===== src/rtl/ups_mode_ctrl_if.sv =====
// ups_mode_ctrl_if: request/handshake bundle between the mode controller and its environment
//   master : control logic + reset generator side (drives requests, ext_rst_n, err_clr)
//   slave  : ups_mode_ctrl side (drives mode_change, mode_active, busy, timeout_err)
interface ups_mode_ctrl_if #(
  parameter int MODE_W = 2
);
  logic [MODE_W-1:0] mode_req;
  logic              mode_req_vld;
  logic              ext_rst_n;
  logic              err_clr;
  logic              mode_change;
  logic [MODE_W-1:0] mode_active;
  logic              busy;
  logic              timeout_err;
  modport master (
    output mode_req, mode_req_vld, ext_rst_n, err_clr,
    input  mode_change, mode_active, busy, timeout_err
  );
  modport slave (
    input  mode_req, mode_req_vld, ext_rst_n, err_clr,
    output mode_change, mode_active, busy, timeout_err
  );
endinterface


===== src/rtl/ups_mode_ctrl.sv =====
// ups_mode_ctrl: initiator of the UPS mode-change / external-reset handshake
//   clk   : system clock
//   por_n : asynchronous active-low reset
//   bus   : ups_mode_ctrl_if.slave (mode_req, mode_req_vld, ext_rst_n, err_clr in;
//           mode_change, mode_active, busy, timeout_err out, all registered)
//   Optional macro UPS_MODE_CTRL_RETRY_EN: one retry pulse before flagging timeout_err.
module ups_mode_ctrl #(
  parameter int                MODE_W       = 2,
  parameter logic [MODE_W-1:0] RESET_MODE   = '0,
  parameter int                DEBOUNCE_CNT = 16,
  parameter int                RST_TIMEOUT  = 1024
) (
  input  logic           clk,
  input  logic           por_n,
  ups_mode_ctrl_if.slave bus
);
  localparam int DW = $clog2(DEBOUNCE_CNT + 1);
  localparam int TW = $clog2(RST_TIMEOUT + 1);

  typedef enum logic [2:0] {IDLE, DEBOUNCE, PULSE, WAIT_LOW, WAIT_HIGH} state_e;

  state_e            state_q, state_d;
  logic [MODE_W-1:0] pend_q, pend_d;
  logic [DW-1:0]     deb_cnt_q, deb_cnt_d;
  logic [TW-1:0]     to_cnt_q, to_cnt_d;
  logic [MODE_W-1:0] mode_active_q, mode_active_d;
  logic              mode_change_q, mode_change_d;
  logic              busy_q, busy_d;
  logic              timeout_err_q, timeout_err_d;
  logic              in_wait, tmo, expired, to_set;
`ifdef UPS_MODE_CTRL_RETRY_EN
  logic              retry_q, retry_d;
`endif

  assign in_wait = (state_q == WAIT_LOW) || (state_q == WAIT_HIGH);
  // >= rather than == so a counter that ran past the limit still expires
  assign tmo     = to_cnt_q >= TW'(RST_TIMEOUT - 1);

  always_comb begin
    state_d       = state_q;
    pend_d        = pend_q;
    deb_cnt_d     = deb_cnt_q;
    to_cnt_d      = (in_wait && to_cnt_q != TW'(RST_TIMEOUT)) ? to_cnt_q + TW'(1) : to_cnt_q;
    mode_active_d = mode_active_q;
    expired       = 1'b0;
    case (state_q)
      IDLE:
        if (bus.mode_req_vld && bus.mode_req != mode_active_q) begin
          pend_d    = bus.mode_req;
          deb_cnt_d = '0;
          state_d   = DEBOUNCE;
        end
      DEBOUNCE:
        if (!(bus.mode_req_vld && bus.mode_req == pend_q)) state_d = IDLE;
        else if (deb_cnt_q == DW'(DEBOUNCE_CNT - 1)) state_d = PULSE;
        else deb_cnt_d = deb_cnt_q + DW'(1);
      PULSE: begin
        to_cnt_d = '0;
        state_d  = WAIT_LOW;
      end
      WAIT_LOW:
        if (!bus.ext_rst_n) state_d = WAIT_HIGH;
        else expired = tmo;
      WAIT_HIGH:
        // release is checked first so it wins over a same-cycle timeout
        if (bus.ext_rst_n) begin
          mode_active_d = pend_q;
          state_d       = IDLE;
        end else expired = tmo;
      default: state_d = IDLE;
    endcase
`ifdef UPS_MODE_CTRL_RETRY_EN
    retry_d = retry_q;
    to_set  = expired && retry_q;
    if (expired) state_d = retry_q ? IDLE : PULSE;
    if (expired && !retry_q) retry_d = 1'b1;
    if (state_d == IDLE) retry_d = 1'b0;
`else
    to_set = expired;
    if (expired) state_d = IDLE;
`endif
    // a new timeout beats a simultaneous clear
    timeout_err_d = to_set | (timeout_err_q & ~bus.err_clr);
    mode_change_d = state_d == PULSE;
    busy_d        = state_d != IDLE;
  end

  always_ff @(posedge clk or negedge por_n) begin
    if (!por_n) begin
      state_q       <= IDLE;
      pend_q        <= '0;
      deb_cnt_q     <= '0;
      to_cnt_q      <= '0;
      mode_active_q <= RESET_MODE;
      mode_change_q <= 1'b0;
      busy_q        <= 1'b0;
      timeout_err_q <= 1'b0;
    end else begin
      state_q       <= state_d;
      pend_q        <= pend_d;
      deb_cnt_q     <= deb_cnt_d;
      to_cnt_q      <= to_cnt_d;
      mode_active_q <= mode_active_d;
      mode_change_q <= mode_change_d;
      busy_q        <= busy_d;
      timeout_err_q <= timeout_err_d;
    end
  end

`ifdef UPS_MODE_CTRL_RETRY_EN
  always_ff @(posedge clk or negedge por_n) begin
    if (!por_n) retry_q <= 1'b0;
    else retry_q <= retry_d;
  end
`endif

  assign bus.mode_change = mode_change_q;
  assign bus.mode_active = mode_active_q;
  assign bus.busy        = busy_q;
  assign bus.timeout_err = timeout_err_q;
endmodule

===== src/flat_wrapper.sv =====
// flat-port wrapper written by rule: the top's interface ports become plain ports
module ups_mode_ctrl_flat 
#(
  parameter int                MODE_W       = 2,
  parameter logic [MODE_W-1:0] RESET_MODE   = '0,
  parameter int                DEBOUNCE_CNT = 16,
  parameter int                RST_TIMEOUT  = 1024
)
  (clk, por_n, bus_mode_req, bus_mode_req_vld, bus_ext_rst_n, bus_err_clr, bus_mode_change, bus_mode_active, bus_busy, bus_timeout_err);
  ups_mode_ctrl_if #(.MODE_W(MODE_W)) bus_i ();
  input  logic clk;
  input  logic por_n;
  input wire logic [$bits(bus_i.mode_req)-1:0] bus_mode_req;
  input wire logic [$bits(bus_i.mode_req_vld)-1:0] bus_mode_req_vld;
  input wire logic [$bits(bus_i.ext_rst_n)-1:0] bus_ext_rst_n;
  input wire logic [$bits(bus_i.err_clr)-1:0] bus_err_clr;
  output wire logic [$bits(bus_i.mode_change)-1:0] bus_mode_change;
  output wire logic [$bits(bus_i.mode_active)-1:0] bus_mode_active;
  output wire logic [$bits(bus_i.busy)-1:0] bus_busy;
  output wire logic [$bits(bus_i.timeout_err)-1:0] bus_timeout_err;
  assign bus_i.mode_req = bus_mode_req;
  assign bus_i.mode_req_vld = bus_mode_req_vld;
  assign bus_i.ext_rst_n = bus_ext_rst_n;
  assign bus_i.err_clr = bus_err_clr;
  assign bus_mode_change = bus_i.mode_change;
  assign bus_mode_active = bus_i.mode_active;
  assign bus_busy = bus_i.busy;
  assign bus_timeout_err = bus_i.timeout_err;
  ups_mode_ctrl #(.MODE_W(MODE_W), .RESET_MODE(RESET_MODE), .DEBOUNCE_CNT(DEBOUNCE_CNT), .RST_TIMEOUT(RST_TIMEOUT)) u_core (.clk(clk), .por_n(por_n), .bus(bus_i));
endmodule

===== config.mk =====
export PLATFORM = asap7
export DESIGN_NAME = ups_mode_ctrl_flat
export DESIGN_NICKNAME = d
export VERILOG_FILES = /design/src/rtl/ups_mode_ctrl_if.sv /design/src/rtl/ups_mode_ctrl.sv /design/src/flat_wrapper.sv
export SDC_FILE = /design/constraint.sdc
export NUM_CORES = 1
export LEC_CHECK = 0
export BUFFER_PORTS_ARGS = -buffer_cell BUFx3_ASAP7_75t_R
export CAP_MARGIN = 20
export CORE_ASPECT_RATIO = 0.6
export CORE_MARGIN = 3
export CORE_UTILIZATION = 53
export CORNER = WC
export CTS_CLUSTER_SIZE = 10
export DETAILED_ROUTE_END_ITERATION = 6
export GPL_TIMING_DRIVEN = 0
export PLACE_DENSITY = 0.76
export SLEW_MARGIN = 20
export SYNTH_ARGS = -nofsm -noshare
export SYNTH_HDL_FRONTEND = slang
export SYNTH_SLANG_ARGS = --single-unit

===== constraint.sdc =====
# times in ps, capacitances in fF
create_clock -name clk -period 405 [get_ports clk]
set_input_delay 60.75 -clock clk [delete_from_list [all_inputs] [get_ports clk]]
set_output_delay 60.75 -clock clk [all_outputs]
set_load 2 [all_outputs]

==> impl_metrics.json, run 1 <==
{
  "max_freq_mhz": 2380,
  "ant_nets": 0,
  "cts_buffers": 3,
  "fp.dieArea_um2": 154.1,
  "hold_violations": 0,
  "h-tree-depth": 1,
  "syn_inst": 146,
  "clock_sinks": 26,
  "netlist.area_leader.share_pct": 46.65,
  "ys_ff_latch": 26,
  "worst_setup_path_end_kind": "flip-flop",
  "leakage_nw": 278.0,
  "synthArstFlopShare_pct": 100.0,
  "peakVddDrop_v": 0.001234,
  "hold_ws_ps": 6.953,
  "grt_max_degree": 27,
  "synth.most_common_cell": "DFFASRHQNx1",
  "vias": 1533,
  "yosysSeqAreaShare_pct": 46.65,
  "clk_pin_slew_ps": 59,
  "routed_wirelength_um": 398,
  "die_w_um": 14.15,
  "worstSetupPathType": "reg -> reg",
  "grt_use_total_pct": 3.112,
  "cts_root_buf": "BUFx2",
  "gp_congestion": 0.5645,
  "ioPinCount": 12,
  "wl_per_cell_um": 1.701,
  "synth.avg_cell_area_um2": 0.1447,
  "cp_slowest_cell": "DFFASRHQNx1",
  "dp_hpwl_um": 289.1,
  "fp.dieH_um": 10.89,
  "drive_above_1_share_pct": 33.00,
  "overflow": 0,
  "insertion_delay_ps": 73,
  "worstPathArrival_ps": 468,
  "worst_pin_slew_ps": 124.8,
  "cp-start-kind": "flip-flop",
  "vias_per_cell": 6.551,
  "antenna_cells": 0,
  "violations": "setup timing",
  "worst_path_largest_cell_delay_ps": 108,
  "ys_top_cells_by_count": "DFFASRHQNx1, INVx1, NAND2x1",
  "path_max_fanout": 5,
  "initial_core_util_pct": 56.82,
  "ys_types": 28,
  "ys_warn_count": 1,
  "yosys-top-cells-area": "DFFASRHQNx1, NAND2x1, AND3x1",
  "worstPathCellList": "OR4x1 -> OR5x1 -> AO21x2 -> XOR2x2 -> AND2x4",
  "drv_cap": 0,
  "fin_crit_ps": 420.2,
  "nets": 209,
  "final_core_util_pct": 68.78,
  "grt_pass1_wl_um": 645,
  "hold_class": "in -> async",
  "crit_buf_inv": 0,
  "drv_slew": 0,
  "slew_headroom_pct": 60.99,
  "setup_violations": 1,
  "rows": 17,
  "finalCritPeriodShare_pct": 103.8,
  "power_density_nw_per_um2": 3470,
  "finalInstanceArea_um2": 25.57,
  "required_ps": 453,
  "firstDrtPassIters": 3,
  "syn_area_um2": 21.13,
  "setup_ws_ps": -15.25,
  "cts_tree": "done",
  "dpl_cell_area_um2": 24.17,
  "core_um2": 37.18,
  "rsz0062_at_grt": "true",
  "total_power_mw": 0.08874,
  "drc": 0,
  "drt_iter0_markers": 41,
  "yosys.area.top_type": "DFFASRHQNx1",
  "grt_pass1_vias": 1367,
  "syn_to_final_growth_pct": 21.05,
  "place.port_buffers": 11,
  "synth_ff_type": "DFFASRHQNx1",
  "clock_path_buffers": 2,
  "outcome": "finished, violations left",
  "fin_worst_skew_ps": 7.932,
  "path_delay_family": "simple AND/OR/NAND/NOR gates"
}
-- area by class of cell --
class,count,area [um2]
flip-flops and latches,26,9.856
well taps,34,0.9914
inverters,16,0.6998
fillers,201,11.61
repair buffers,26,2.070
clock buffers,3,0.2187
tie cells,26,1.137
plain buffers,5,0.4374
multi-input cells,98,10.16
-- report_power, final --
group | switching (mW) | leakage [nW] | internal, mW
clock | 0.0157 | 2.83 | 0.00603
combinational | 0.0125 | 223 | 0.0119
sequential | 0.00172 | 52.4 | 0.0406
total | 0.0300 | 278 | 0.0585
-- cell usage in the layout (no fill, tap or decap), types with 5 or more instances in the layout --
cell	instances
DFFASRHQNx1	26
TIEHIx1	26
BUFx2	21
INVx1	16
NAND2x1	13
BUFx3	12
AND3x1	11
AO21x1	10
OAI21x1	7
OR2x2	6
OR3x1	5
AND2x2	5
AND4x1	5
OA21x2	5
AOI21x1	5
-- registers in the layout, summed over array words and instances, names as in the netlist --
register	cells
u_core.bus.timeout_err	1
u_core.deb_cnt_q	5
u_core.bus.mode_active	2
u_core.pend_q	2
u_core.bus.mode_change	1
u_core.state_q	3
u_core.to_cnt_q	11
u_core.bus.busy	1
-- worst reg2reg max path, stage delays in order (launching register included) --
cell and delay (ps):
DFFASRHQNx1 108, OR4x1 73, OR5x1 80, AO21x2 53
XOR2x2 55, AND2x4 27
-- logic make-up after synthesis --
logic type	after synthesis	synth area share (%)
compound gates	33	16.84
xor+xnor	7	5.314
buf+inv	21	5.107
flops	26	46.65
other cells	1	0.2070
simple gates	58	25.88
-- metal layers --
metal	vias up	routed length [um]	GRT usage [%]
M2	838	163	7.760
M1	580	-	-
M4	6	57	1.969
M6	0	0	0
M7	-	0	0
M3	109	170	5.069
M5	0	7	0.5151
-- final timing paths --
kind | from | endpoint | slack [ps] | cells past startpoint
hold reg to reg | u_core.bus.timeout_err | u_core.bus.timeout_err | 83 | 1
min in group clk | bus_err_clr | u_core.bus.timeout_err | 9 | 3
setup / recovery | u_core.to_cnt_q[2] | u_core.to_cnt_q[8] | -15 | 5
setup reg to reg | u_core.to_cnt_q[2] | u_core.to_cnt_q[8] | -15 | 5
max in group asynchronous | por_n | u_core.state_q[0] | 353 | 2
hold / removal | por_n | u_core.deb_cnt_q[1] | 7 | 2
-- stage by stage --
stage / TNS, ps / cells / worst slack, ps
final: -15.25 / 234 / -15.25
after global routing: -42.56 / 234 / -22.18
after CTS: -27.53 / 230 / -21.11
after detailed placement: -167.1 / 216 / -44.37
after global placement: -146.5 / 216 / -41.08
after floorplan: -37.00 / 171 / -23.84
-- repair_timing --
item                       in CTS  in global routing
setup endpoints to repair      13                 11
gates resized for setup         0                  2
hold buffers                    2                  0
setup buffers                   9                  4
hold endpoints to repair       27                  0
pin swaps                       5                  3
Power figures use the tool's default switching activity.
==> run 2, diff against run 1 <==
Settings changed: CORE_ASPECT_RATIO 0.6 to default.
==> impl_metrics.json, run 2 (synthesis results as in run 1) <==
{
  "outcome": "finished clean",
  "ant_nets": 0,
  "clk_pin_slew_ps": 69,
  "rows": 22,
  "clock_sinks": 26,
  "required_ps": 463,
  "path_max_fanout": 5,
  "dp_hpwl_um": 286.8,
  "final_cell_mix": "DFFASRHQNx1, TIEHIx1, BUFx2, INVx1",
  "largest_reg_flops": 11,
  "worstPathArrival_ps": 461,
  "grt_pass1_vias": 1423,
  "rsz0062_at_grt": "true",
  "worstPathCellList": "OR4x1 -> OR5x1 -> AO21x2 -> XOR2x2 -> AND2x4",
  "drt_iter0_markers": 5,
  "holdPathStages": 3,
  "cp_slowest_cell": "DFFASRHQNx1",
  "place_worst_setup_slack_ps": -43.19,
  "worst_pin_slew_ps": 117.6,
  "routed_wirelength_um": 388,
  "min_from": "bus_err_clr",
  "antenna_cells": 0,
  "drive_above_1_share_pct": 35.12,
  "total_power_mw": 0.09722,
  "worst_path_largest_cell_delay_ps": 112,
  "finalCritPeriodShare_pct": 99.54,
  "fp.dieArea_um2": 151.6,
  "max_freq_mhz": 2481,
  "initial_core_util_pct": 56.78,
  "drv_cap": 0,
  "slew_headroom_pct": 63.24,
  "grt_use_total_pct": 3.166,
  "fin_worst_skew_ps": 8.615,
  "cp-start-kind": "flip-flop",
  "setup_ws_ps": 1.874,
  "reg2reg_from": "u_core.to_cnt_q[2]",
  "drc": 0,
  "worstSetupPathType": "reg -> reg",
  "setup_violations": 0,
  "cts_tree": "done",
  "reg2reg_slack_ps": 2,
  "gp_congestion": 0.5095,
  "grt_pass1_wl_um": 649,
  "peakVddDrop_v": 0.001687,
  "leakage_nw": 287.9,
  "wl_per_cell_um": 1.558,
  "fp.dieH_um": 12.31,
  "grt_max_degree": 27,
  "fin_crit_ps": 403.1,
  "syn_to_final_growth_pct": 24.78,
  "cts_buffers": 3,
  "top_register": "u_core.to_cnt_q",
  "vias": 1530,
  "worst_setup_path_end_kind": "flip-flop",
  "insertion_delay_ps": 75,
  "ioPinCount": 12,
  "power_density_nw_per_um2": 3688,
  "nets": 213,
  "firstDrtPassIters": 2,
  "die_w_um": 12.31,
  "critPathLaunch": "u_core.to_cnt_q[2]",
  "cts_root_buf": "BUFx2",
  "min_to": "u_core.bus.timeout_err",
  "vias_per_cell": 6.145,
  "reg.largest.list": "u_core.to_cnt_q (11), u_core.deb_cnt_q (5), u_core.state_q (3)",
  "r2r_cells": 5,
  "r2r-end": "u_core.to_cnt_q[8]",
  "core_um2": 37.21,
  "hold_class": "in -> reg",
  "clock_path_buffers": 2,
  "place.port_buffers": 11,
  "overflow": 0,
  "h-tree-depth": 1,
  "hold_violations": 0,
  "drv_slew": 0
}
## run 2: how the worst max path moves through the flow
stage                         endpoint  slack (ps)  depth (start not counted)
floorplan           u_core.to_cnt_q[8]         -24                          5
global placement    u_core.to_cnt_q[8]         -40                          5
detailed placement  u_core.to_cnt_q[8]         -43                          5
CTS                 u_core.to_cnt_q[8]          -3                          5
global route        u_core.to_cnt_q[8]          -2                          5
finish              u_core.to_cnt_q[8]           2                          5
## run 2: area by class of cell
| type | instances | area [um2] |
|---|---|---|
| buffer | 4 | 0.3645 |
| clock buffer | 4 | 0.3937 |
| fill | 195 | 10.85 |
| inverter | 16 | 0.6998 |
| multi-input combinational | 98 | 10.18 |
| sequential | 26 | 9.856 |
| tap | 44 | 1.283 |
| tie | 26 | 1.137 |
| timing repair buffer | 31 | 2.449 |
## run 2: power by group
| part | total (mW) | internal (mW) | leakage, nW | switching (mW) |
|---|---|---|---|---|
| Clock | 0.0300 | 0.0125 | 6.13 | 0.0175 |
| Combinational | 0.0248 | 0.0120 | 229 | 0.0126 |
| Sequential | 0.0424 | 0.0406 | 52.4 | 0.00173 |
## run 2: routing by layer
metal / global-route usage [%] / vias up / wire, um
M7: 0 / - / 0
M6: 0 / 0 / 0
M5: 0.5615 / 0 / 2
M4: 0.9989 / 2 / 33
M3: 6.395 / 76 / 191
M2: 7.289 / 863 / 161
M1: - / 589 / -
## run 2: repair_timing
action | in CTS | in global routing
hold buffers | 2 | 0
setup buffers | 16 | 2
pin swaps | 3 | 2
resized for setup | 0 | 3
endpoints found under the setup margin | 12 | 10
hold endpoints to repair | 27 | 0
## run 2: worst max-delay path, delay by kind of cell (launching register included)
kind / cells / cell delay (ps)
xor+xnor: 1 / 54
simple gates: 3 / 165
compound gates: 1 / 53
flops: 1 / 112
## run 2: per-stage QoR
stage	std cells	TNS, ps	util [%]	area (um2)	hold slack, ps
2_1_floorplan	171	-37.00	-	22.22	32.50
5_1_grt	249	-2.350	70.85	26.36	1.654
3_5_place_dp	226	-175.5	65.75	24.47	76.54
4_1_cts	248	-3.160	70.42	26.20	3.552
3_3_place_gp	226	-148.9	65.75	24.47	75.14
6_report	249	0	70.85	26.36	5.304
==> run 3, diff against run 2 <==
Settings changed: GPL_TIMING_DRIVEN 0 to default.
Clock period 405 ps to 350 ps, I/O delays scaled along.
==> impl_metrics.json, run 3 (synthesis results as in run 1) <==
{
  "worst_setup_path_end_kind": "flip-flop",
  "hold_violations": 0,
  "leakage_nw": 357.1,
  "required_ps": 405,
  "worst_pin_slew_ps": 96.05,
  "routed_wirelength_um": 442,
  "rsz0062_at_grt": "true",
  "worstPathArrival_ps": 444,
  "p_sw_mw": 0.03844,
  "largest_reg_flops": 11,
  "grt_pass1_wl_um": 709,
  "cts_buffers": 3,
  "cts_root_buf": "BUFx2",
  "violations": "setup timing",
  "final_common_cell": "BUFx2",
  "clock_sinks": 26,
  "overflow": 0,
  "insertion_delay_ps": 75,
  "worst_path_largest_cell_delay_ps": 105,
  "gp_congestion": 0.5293,
  "internal-power_mw": 0.07881,
  "initial_core_util_pct": 56.78,
  "vias_per_cell": 5.982,
  "power_density_nw_per_um2": 3990,
  "clock_path_buffers": 2,
  "place.port_buffers": 11,
  "grt_pass1_vias": 1538,
  "grt_use_total_pct": 3.484,
  "top_register": "u_core.to_cnt_q",
  "total_power_mw": 0.1176,
  "fp.dieArea_um2": 151.6,
  "worstSetupPathType": "reg -> reg",
  "tns_ps": -543.8,
  "ioPinCount": 12,
  "cp_slowest_cell": "DFFASRHQNx1",
  "setup_ws_ps": -39.35,
  "drv_cap": 0,
  "max_freq_mhz": 2568,
  "drt_iter0_markers": 39,
  "slew_headroom_pct": 69.98,
  "setup_violations": 22,
  "fin_worst_skew_ps": 8.437,
  "reg2reg_slack_ps": -39,
  "outcome": "finished, violations left",
  "ant_nets": 0,
  "hold_class": "in -> async",
  "grt_max_degree": 21,
  "wl_per_cell_um": 1.562,
  "nets": 247,
  "fin_crit_ps": 389.3,
  "clk_pin_slew_ps": 62,
  "dp_cells": 259,
  "final_cell_mix": "BUFx2, DFFASRHQNx1, TIEHIx1, BUFx3, INVx1",
  "peakVddDrop_v": 0.001951,
  "layoutNonFillerInstCount": 283,
  "reg.largest.list": "u_core.to_cnt_q (11), u_core.deb_cnt_q (5), u_core.state_q (3)",
  "swShare_pct": 32.69,
  "die_w_um": 12.31,
  "firstDrtPassIters": 3,
  "drc": 0,
  "worstPathCellList": "OR4x1 -> BUFx2 -> OR2x2 -> AO21x1 -> XOR2x2 -> AND2x2",
  "core_um2": 37.21,
  "cts_tree": "done",
  "drv_slew": 0,
  "syn_to_final_growth_pct": 39.55,
  "cp-start-kind": "flip-flop",
  "r2r_cells": 6,
  "vias": 1693,
  "rows": 22,
  "antenna_cells": 0,
  "path_max_fanout": 3,
  "reg2reg_from": "u_core.to_cnt_q[2]",
  "fp.dieH_um": 12.31,
  "finalCritPeriodShare_pct": 111.2,
  "p_seq_share_pct": 41.6,
  "r2r-end": "u_core.to_cnt_q[5]",
  "drive_above_1_share_pct": 47.70,
  "dp_hpwl_um": 320.4,
  "h-tree-depth": 1,
  "pwr-share-clk_pct": 28.9,
  "combPwrFrac_pct": 29.5
}
run 3: cell types whose count changed in the layout (fill, tap and decap cells not counted), sizes merged:
cell  previous run  this run
BUF             39        73
run 3: cell type report:
cell class | instances | area (um2)
Tap cell | 44 | 1.283
Fill cell | 166 | 7.727
Multi-Input combinational cell | 98 | 10.57
Tie cell | 26 | 1.137
Clock buffer | 4 | 0.3937
Timing Repair Buffer | 69 | 5.511
Sequential cell | 26 | 9.856
Inverter | 16 | 0.7290
run 3: metal layers:
layer | wire, um | part of all wire (%) | global-route usage, % | vias to the layer above
M3 | 223 | 50 | 6.776 | 102
M7 | 0 | 0 | 0 | -
M6 | 0 | 0 | 0 | 0
M1 | - | - | - | 657
M5 | 11 | 2.5 | 0.9893 | 0
M2 | 162 | 37 | 8.022 | 927
M4 | 46 | 10 | 1.078 | 7
run 3: per-stage QoR:
step                      hold WS (ps)  instance area (um2)  worst slack, ps  util (%)
after global routing             12.97                29.48           -47.97     79.23
final                            16.01                29.48           -39.35     79.23
after detailed placement         67.74                27.10           -52.11     72.84
after floorplan                  24.25                22.34           -77.29         -
after CTS                        1.211                28.99           -40.52     77.90
after global placement           66.86                27.10           -47.25     72.84
run 3: critical path: cells and delay by family, from the launching register on:
kind            cells  cell delay, ps
simple gates        3             134
flops               1             105
xor+xnor            1              52
compound gates      1              41
buf+inv             1              38
run 3: power groups by stage:
stage	clock, mW	sequential [mW]	combinational [mW]
after CTS	0.0346	0.0489	0.0327
after global placement	0	0.0503	0.0288
after global routing	0.0364	0.0491	0.0363
final	0.0340	0.0489	0.0346
after detailed placement	0	0.0504	0.0292
after floorplan	0	0.0520	0.0174
run 3: repair_timing:
| action | in CTS | in global routing |
|---|---|---|
| hold buffers | 5 | 2 |
| hold endpoints to repair | 27 | 2 |
| pin swaps | 17 | 8 |
| resized for setup | 10 | 3 |
| setup buffers | 9 | 4 |
| setup endpoints to repair | 22 | 24 |
run 3: worst max path at each step:
stage	end	slack [ps]	start	cells after the start
after floorplan	u_core.to_cnt_q[8]	-77	u_core.to_cnt_q[0]	5
after global placement	u_core.to_cnt_q[8]	-47	u_core.to_cnt_q[3]	5
after detailed placement	u_core.to_cnt_q[8]	-52	u_core.to_cnt_q[3]	5
after CTS	u_core.to_cnt_q[5]	-41	u_core.to_cnt_q[0]	6
after global routing	u_core.to_cnt_q[8]	-48	u_core.to_cnt_q[2]	5
final	u_core.to_cnt_q[5]	-39	u_core.to_cnt_q[2]	6
